`config.mk`:
```
export PLATFORM = ihp-sg13g2
export DESIGN_NAME = axi_wr_arbiter
export DESIGN_NICKNAME = d
export VERILOG_FILES = /design/src/rtl/axi_wr_arbiter.sv
export SDC_FILE = /design/constraint.sdc
export NUM_CORES = 1
export LEC_CHECK = 0
export BUFFER_PORTS_ARGS = -buffer_cell sg13g2_buf_2
export CAP_MARGIN = 20
export CELL_PAD_IN_SITES_DETAIL_PLACEMENT = 1
export CELL_PAD_IN_SITES_GLOBAL_PLACEMENT = 1
export CORE_AREA = 18 18 218 221
export DETAILED_ROUTE_END_ITERATION = 8
export DIE_AREA = 0 0 236 239
export PLACE_DENSITY_LB_ADDON = 0.12
export SYNTH_ARGS = -nofsm -noshare
export SYNTH_HDL_FRONTEND = slang
export SYNTH_SLANG_ARGS = --single-unit
```
`constraint.sdc`:
```
create_clock -name clk -period 2 [get_ports clk]
set_input_delay 0.2 -clock clk [delete_from_list [all_inputs] [get_ports clk]]
set_output_delay 0.2 -clock clk [all_outputs]
set_load 0.02 [all_outputs]
```
`src/rtl/axi_wr_arbiter.sv`:
```
// Four-source round-robin arbiter for one AXI write port (AW/W/B).
// Optional per-source burst counters are built when AXI_WR_ARB_STATS_EN is defined.

`ifdef AXI_WR_ARB_STATS_EN
module axi_wr_arb_cnt (
    input  logic        clk,
    input  logic        rst,
    input  logic        inc,
    output logic [15:0] cnt
);
    always_ff @(posedge clk) begin
        if (rst)
            cnt <= '0;
        else if (inc && cnt != 16'hFFFF)
            cnt <= cnt + 16'd1;
    end
endmodule
`endif

module axi_wr_arbiter #(
    parameter int ID_W        = 4,
    parameter int ADDR_W      = 32,
    parameter int DATA_W      = 64,
    parameter int WFIFO_DEPTH = 4
) (
    input  logic                          clk,
    input  logic                          rst,
    input  logic [3:0]                    s_awvalid,
    output logic [3:0]                    s_awready,
    input  logic [3:0][ID_W-1:0]          s_awid,
    input  logic [3:0][ADDR_W-1:0]        s_awaddr,
    input  logic [3:0][7:0]               s_awlen,
    input  logic [3:0]                    s_wvalid,
    output logic [3:0]                    s_wready,
    input  logic [3:0]                    s_wlast,
    input  logic [3:0][DATA_W-1:0]        s_wdata,
    input  logic [3:0][DATA_W/8-1:0]      s_wstrb,
    output logic [3:0]                    s_bvalid,
    input  logic [3:0]                    s_bready,
    output logic [ID_W-1:0]               s_bid,
    output logic [1:0]                    s_bresp,
    output logic                          m_awvalid,
    input  logic                          m_awready,
    output logic [ID_W+1:0]               m_awid,
    output logic [ADDR_W-1:0]             m_awaddr,
    output logic [7:0]                    m_awlen,
    output logic                          m_wvalid,
    input  logic                          m_wready,
    output logic                          m_wlast,
    output logic [DATA_W-1:0]             m_wdata,
    output logic [DATA_W/8-1:0]           m_wstrb,
    input  logic                          m_bvalid,
    output logic                          m_bready,
    input  logic [ID_W+1:0]               m_bid,
    input  logic [1:0]                    m_bresp,
    output logic [3:0][15:0]              burst_cnt
);
    localparam int PW = $clog2(WFIFO_DEPTH);

    typedef enum logic {ARB, SEND} state_t;

    state_t      state, state_nxt;
    logic [1:0]  grant, grant_nxt, rr_ptr;
    logic [1:0]  pick;
    logic        pick_vld;
    logic [1:0]  fifo_mem [WFIFO_DEPTH];
    logic [PW:0] wr_ptr, rd_ptr;
    logic        full, empty, aw_hs, pop;
    logic [1:0]  head, bsrc;

    assign full  = (wr_ptr[PW] != rd_ptr[PW]) && (wr_ptr[PW-1:0] == rd_ptr[PW-1:0]);
    assign empty = (wr_ptr == rd_ptr);
    assign head  = fifo_mem[rd_ptr[PW-1:0]];
    assign aw_hs = (state == SEND) && m_awready;
    assign pop   = !empty && s_wvalid[head] && m_wready && s_wlast[head];

    // Round-robin search starting at rr_ptr, wrapping 3 -> 0.
    always_comb begin
        logic [1:0] idx;
        idx      = '0;
        pick     = rr_ptr;
        pick_vld = 1'b0;
        for (int k = 0; k < 4; k++) begin
            idx = rr_ptr + 2'(k);
            if (!pick_vld && s_awvalid[idx]) begin
                pick_vld = 1'b1;
                pick     = idx;
            end
        end
    end

    always_comb begin
        state_nxt = state;
        grant_nxt = grant;
        case (state)
            ARB: if (pick_vld && !full) begin
                grant_nxt = pick;
                state_nxt = SEND;
            end
            SEND: if (m_awready) state_nxt = ARB;
            default: state_nxt = ARB;
        endcase
    end

    always_ff @(posedge clk) begin
        if (rst) begin
            state  <= ARB;
            grant  <= '0;
            rr_ptr <= '0;
            wr_ptr <= '0;
            rd_ptr <= '0;
        end else begin
            state <= state_nxt;
            grant <= grant_nxt;
            if (aw_hs) begin
                wr_ptr <= wr_ptr + 1'b1;
                rr_ptr <= grant + 2'd1;
            end
            if (pop) rd_ptr <= rd_ptr + 1'b1;
        end
    end

    // Order storage needs no reset: the pointers define which entries are live.
    always_ff @(posedge clk) begin
        if (!rst && aw_hs) fifo_mem[wr_ptr[PW-1:0]] <= grant;
    end

    assign m_awvalid = (state == SEND);
    assign m_awid    = {grant, s_awid[grant]};
    assign m_awaddr  = s_awaddr[grant];
    assign m_awlen   = s_awlen[grant];

    always_comb begin
        s_awready = '0;
        if (state == SEND) s_awready[grant] = m_awready;
        s_wready = '0;
        if (!empty) s_wready[head] = m_wready;
    end

    assign m_wvalid = !empty && s_wvalid[head];
    assign m_wlast  = s_wlast[head];
    assign m_wdata  = s_wdata[head];
    assign m_wstrb  = s_wstrb[head];

    // Responses route by the source index carried in the upper ID bits.
    assign bsrc     = m_bid[ID_W+1:ID_W];
    assign m_bready = s_bready[bsrc];
    assign s_bid    = m_bid[ID_W-1:0];
    assign s_bresp  = m_bresp;

    always_comb begin
        for (int i = 0; i < 4; i++)
            s_bvalid[i] = m_bvalid && (bsrc == 2'(i));
    end

`ifdef AXI_WR_ARB_STATS_EN
    for (genvar gi = 0; gi < 4; gi++) begin : g_cnt
        axi_wr_arb_cnt u_cnt (
            .clk (clk),
            .rst (rst),
            .inc (aw_hs && (grant == 2'(gi))),
            .cnt (burst_cnt[gi])
        );
    end
`else
    assign burst_cnt = '0;
`endif

endmodule

```
After elaboration in Yosys (flattened, before gate mapping)
Memories as Yosys holds them, arrays and structs flattened. A register that Yosys moved wholly into a read port is not among the register bits.
Cells that the tools add are included.
{ "word_totals": {"inputBits": 493, "register_bits": 11, "ramBits": 8, "output_inout_bits": 204, "mem_count": 1} }
{ "classes": {"n_reduce_logical": 24, "bitwise_logic": 3, "order_cmp": 9, "n_eq_ne": 6, "n_addsub": 6, "mux": 44} }
{ "mem_list": {"columns": ["name", "depth", "word_bits", "read_ports", "rd_clocked_by_memory_dff", "wr", "line", "rtl"], "rows": [
  ["fifo_mem", 4, 2, 1, 1, 1, "66", "logic [1:0] fifo_mem [WFIFO_DEPTH];"]
]} }
{ "ops": {"columns": ["op", "count"], "rows": [
  ["64-bit binary-select mux with 2-bit select", 1],
  ["32-bit binary-select mux with 2-bit select", 1],
  ["64-bit two-way mux", 1],
  ["8-bit binary-select mux with 2-bit select", 2],
  ["32-bit two-way mux", 1],
  ["2-bit by 3-bit less-than comparator with 1-bit output, second input constant", 7],
  ["1-bit two-way mux", 17],
  ["1-bit logical AND", 16],
  ["8-bit two-way mux", 2],
  ["1-bit binary-select mux with 2-bit select", 7],
  ["4-bit two-way mux", 3],
  ["2-bit two-way mux", 5],
  ["4-bit bitwise AND", 2],
  ["4-bit binary-select mux with 2-bit select", 1],
  ["3-bit by 1-bit adder with 3-bit output, second input constant", 2],
  ["1-bit logical NOT", 6],
  ["2-bit by 1-bit adder with 2-bit output, second input constant", 2],
  ["2-bit adder, second input constant", 2],
  ["1-bit demux with 2-bit select", 2],
  ["2-bit equality test, second input constant", 2],
  ["2-bit by 1-bit greater-or-equal comparator with 1-bit output, second input constant", 2],
  ["3-bit equality test", 1],
  ["2-bit by 1-bit equality test with 1-bit output, second input constant", 1],
  ["2-bit equality test", 1],
  ["other kinds (5)", 5]
]} }

Depth between registers and ports, before layout
{ "depth": {"word_depth": 15, "depth_mapped": 6, "depth_no_buf": 5} }

Worst setup path before layout
No wires, ideal clock.
{ "synth_path": {"kind": "register to output", "start": "register grant[1]", "end": "output m_awaddr[0]", "t_arrival_ps": 1113, "stages_incl_launch_ff": 4, "t_required_ps": 1800, "path_buffers": 2, "setup_slack_ps": 687, "cell_sequence": "dfrbpq_1 -> buf_1 -> buf_1 -> mux4_1"} }
{ "synth_via": {"elab_chain_len": 2} }
{ "synth_rtl": {"columns": ["item", "line", "rtl"], "rows": [
  ["from (decl)", "63", "logic [1:0] grant, grant_nxt, rr_ptr;"],
  ["from (signal assigned)", "114", "grant <= grant_nxt;"],
  ["32-bit binary-select mux with 2-bit select", "130", "assign m_awaddr = s_awaddr[grant];"],
  ["32-bit two-way mux (implied by the code)", "130", null],
  ["to (decl)", "45", "output logic [ADDR_W-1:0] m_awaddr,"]
]} }
Every way passes these cells. The select of a mux whose other input is x is not followed.

==> flow_summary.ini <==
[power_and_ir_drop]
p_int_w = 0.00186
clockPowerShare_pct = 10.9
p_seq_share_pct = 21.4
pwr-share-comb_pct = 67.6
vdd_drop_max_mv = 4.03
switching_power_w = 0.000980
cellPowerDensity_nw_per_um2 = 212
finalPower_w = 0.00284
p_leak_nw = 1670
sw_frac_of_total_pct = 34.5

[synth]
syn_avg_cell_area_um2 = 21.6
ys_top_cells_by_area = mux4_1, dfrbpq_1, buf_1, mux2_1, nor2_1
post-synth-top-area-fraction_pct = 62.4
netlist_area_um2 = 7450
yosysWarnings = 1
synth_cells = 345
yosysTopAreaCell = mux4_1
synth.distinct_cells = 28
seq_area_frac_synth_pct = 13.8
ys_ff_latch = 21

[clocking]
cts_htree_levels = 2
cts_inserted_buffers = 5
cts_setup_buffers = 0
clockBufferDepth = 2
ctsResizeCount = 0
insertion_delay_ns = 0.14
clock_sinks = 21
cts-root-buf = buf_8
cts_tree = built
clk_pin_slew_ns = 0.03
cts_hold_buf = 0

[drt]
routed_wl_mm = 47.0
wl_per_cell_um = 46.8
drc_errors = 0
first_pass_iters = 4
vias = 5168
post_drt_via_cell_ratio = 5.15
drtIter0Drc = 267
ant_nets = 0

[layout]
fin_nets = 1496
drive_gt1_share_pct = 64.0
syn_to_final_growth_pct = 80.0
antenna_cells = 0

[worst_setup_path]
worstSetupPathType = register to output pin
cpPeakStageDelay_ns = 0.32
cp_num_buf_inv = 3
rr_worst_depth = 5
slowest_stage = mux4_1
r2r-end = rd_ptr[2]
critical-path-top-delay-family = multiplexers
critPathMaxFanout = 8
crit_end = m_wdata[22]
arrival_ns = 1.59
start_kind = register
crit_path_end_kind = output pin
cp.depth = 5
r2r_setup_slack_ns = 0.65
critPathRequiredTime_ns = 1.80
crit_chain = mux4_1 -> buf_2 -> buf_1 -> mux4_1 -> buf_2

[status]
outcome = completed

[floorplanning]
die_w_um = 236
num_io_pins = 697
start_util_pct = 18.6
fp.dieArea_um2 = 56400
taps = 0
num_rows = 53
die_y_um = 239
core-area_um2 = 40000

[timing]
relSlewSlack_pct = 86.1
period_share_pct = 89.3
fin_tns_setup_ns = 0
hold_viol_final = 0
layout_min_cycle_time_ns = 1.79
skew_ns = 0.00184
drv_fanout = 0
setup_viol = 0
slew_violations = 0
rsz0062_at_grt = false
clock.fmax_mhz = 560
worstMarginPinSlew_ns = 0.348

[grt]
track_usage_pct = 10.1
antenna_found_initial = 0
grt_pass1_vias = 6097
overflow = 0
grt_pass1_wl_mm = 60.4
grt_max_degree = 9

[worst_hold_path]
holdCritStartpoint = fifo_mem[1][0]
hold_path.class = register to register

[job]
cap_viol_max_count = 0

[placement]
io_buffers = 620
gp_congestion = 0.690
dp_hpwl_mm = 44.4
worst register-to-register path: stages (launching register included):
cell and delay [ns]:
dfrbpq_1 0.22, mux4_1 0.35, mux4_1 0.18, nand4_1 0.22, or3_1 0.19, a21oi_2 0.07
sequential cells by signal (all words and copies together), names as in the netlist, named ones only:
signal	cells
fifo_mem	8
grant	2
m_awvalid	1
rd_ptr	3
rr_ptr	2
wr_ptr	3
cell usage in the layout (no fill, tap or decap):
| cell | netlist | routed |
|---|---|---|
| or2_1 | 2 | 2 |
| dfrbpq_1 | 21 | 21 |
| nand2_1 | 10 | 10 |
| a21oi_1 | 9 | 9 |
| inv_1 | 6 | 9 |
| xor2_1 | 3 | 3 |
| buf_8 | 1 | 5 |
| mux2_1 | 6 | 6 |
| nor2b_1 | 4 | 4 |
| nor2_1 | 13 | 13 |
| nand2b_1 | 5 | 5 |
| buf_2 | 5 | 636 |
| tielo | 1 | 64 |
| o21ai_1 | 7 | 7 |
| nand3b_1 | 1 | 1 |
| nor4_1 | 2 | 2 |
| or3_1 | 2 | 2 |
| nand3_1 | 3 | 3 |
| buf_4 | 5 | 1 |
| and2_1 | 6 | 6 |
| tiehi | 1 | 21 |
| a21oi_2 | 1 | 1 |
| and3_1 | 1 | 1 |
| nand4_1 | 1 | 1 |
| xnor2_1 | 6 | 6 |
| buf_1 | 92 | 34 |
| nor3_1 | 9 | 9 |
| mux4_1 | 122 | 122 |
cell usage after synthesis:
cell	n
mux4_1	122
buf_1	92
dfrbpq_1	21
nor2_1	13
nand2_1	10
a21oi_1	9
nor3_1	9
o21ai_1	7
and2_1	6
inv_1	6
mux2_1	6
xnor2_1	6
buf_2	5
buf_4	5
nand2b_1	5
nor2b_1	4
nand3_1	3
xor2_1	3
nor4_1	2
or2_1	2
or3_1	2
a21oi_2	1
and3_1	1
buf_8	1
nand3b_1	1
nand4_1	1
tiehi	1
tielo	1
area by class of cell:
type | count | area (um^2)
Timing Repair Buffer | 671 | 6030
Clock buffer | 5 | 118
Clock inverter | 3 | 16.3
Multi-Input combinational cell | 213 | 5560
Sequential cell | 21 | 1030
Inverter | 6 | 32.7
Tie cell | 85 | 617
Fill cell | 2944 | 26600
through the flow:
| stage | std cells | area (um^2) | setup slack, ns | hold WS (ns) | utilization [%] |
|---|---|---|---|---|---|
| final | 1004 | 13400 | 0.214 | 0.287 | 33.5 |
| after global routing | 1004 | 13400 | 0.103 | 0.301 | 33.5 |
| after CTS | 1004 | 13400 | 0.172 | 0.284 | 33.5 |
| after detailed placement | 996 | 13300 | 0.336 | 0.288 | 33.2 |
| after global placement | 996 | 13300 | 0.366 | 0.289 | 33.2 |
| after floorplan | 428 | 8050 | 0.687 | 0.262 | - |
layer usage:
metal   up-vias  global-route usage (%)  wire length (um)
Metal2     2376                    19.9             20300
Metal1     2714                       -                 -
Metal5        -                   0.452               635
Metal4       20                   0.590               739
Metal3       58                    19.3             25300
cell families after synthesis:
kind of cell / count (synthesis) / synth area share (%)
other cells: 2 / 0.195
xor+xnor: 9 / 1.75
flops: 21 / 13.8
mux: 128 / 63.9
buf+inv: 109 / 11.3
simple gates: 59 / 6.90
compound gates: 17 / 2.14
power groups by stage:
stage | combinational (W) | clock [W] | sequential (W)
after floorplan | 0.00119 | 0 | 0.000610
final | 0.00192 | 0.000311 | 0.000609
after global routing | 0.00202 | 0.000335 | 0.000611
after global placement | 0.00192 | 0 | 0.000614
after CTS | 0.00193 | 0.000317 | 0.000609
after detailed placement | 0.00192 | 0 | 0.000615
worst min path at each step:
stage	endpoint	slack, ns	cells past startpoint
finish	fifo_mem[1][0]	0.29	2
global route	m_awvalid	0.30	3
CTS	m_awvalid	0.28	3
detailed placement	fifo_mem[1][0]	0.29	2
global placement	fifo_mem[1][0]	0.29	2
floorplan	fifo_mem[1][0]	0.26	2
(Power assumes the default switching activity.)
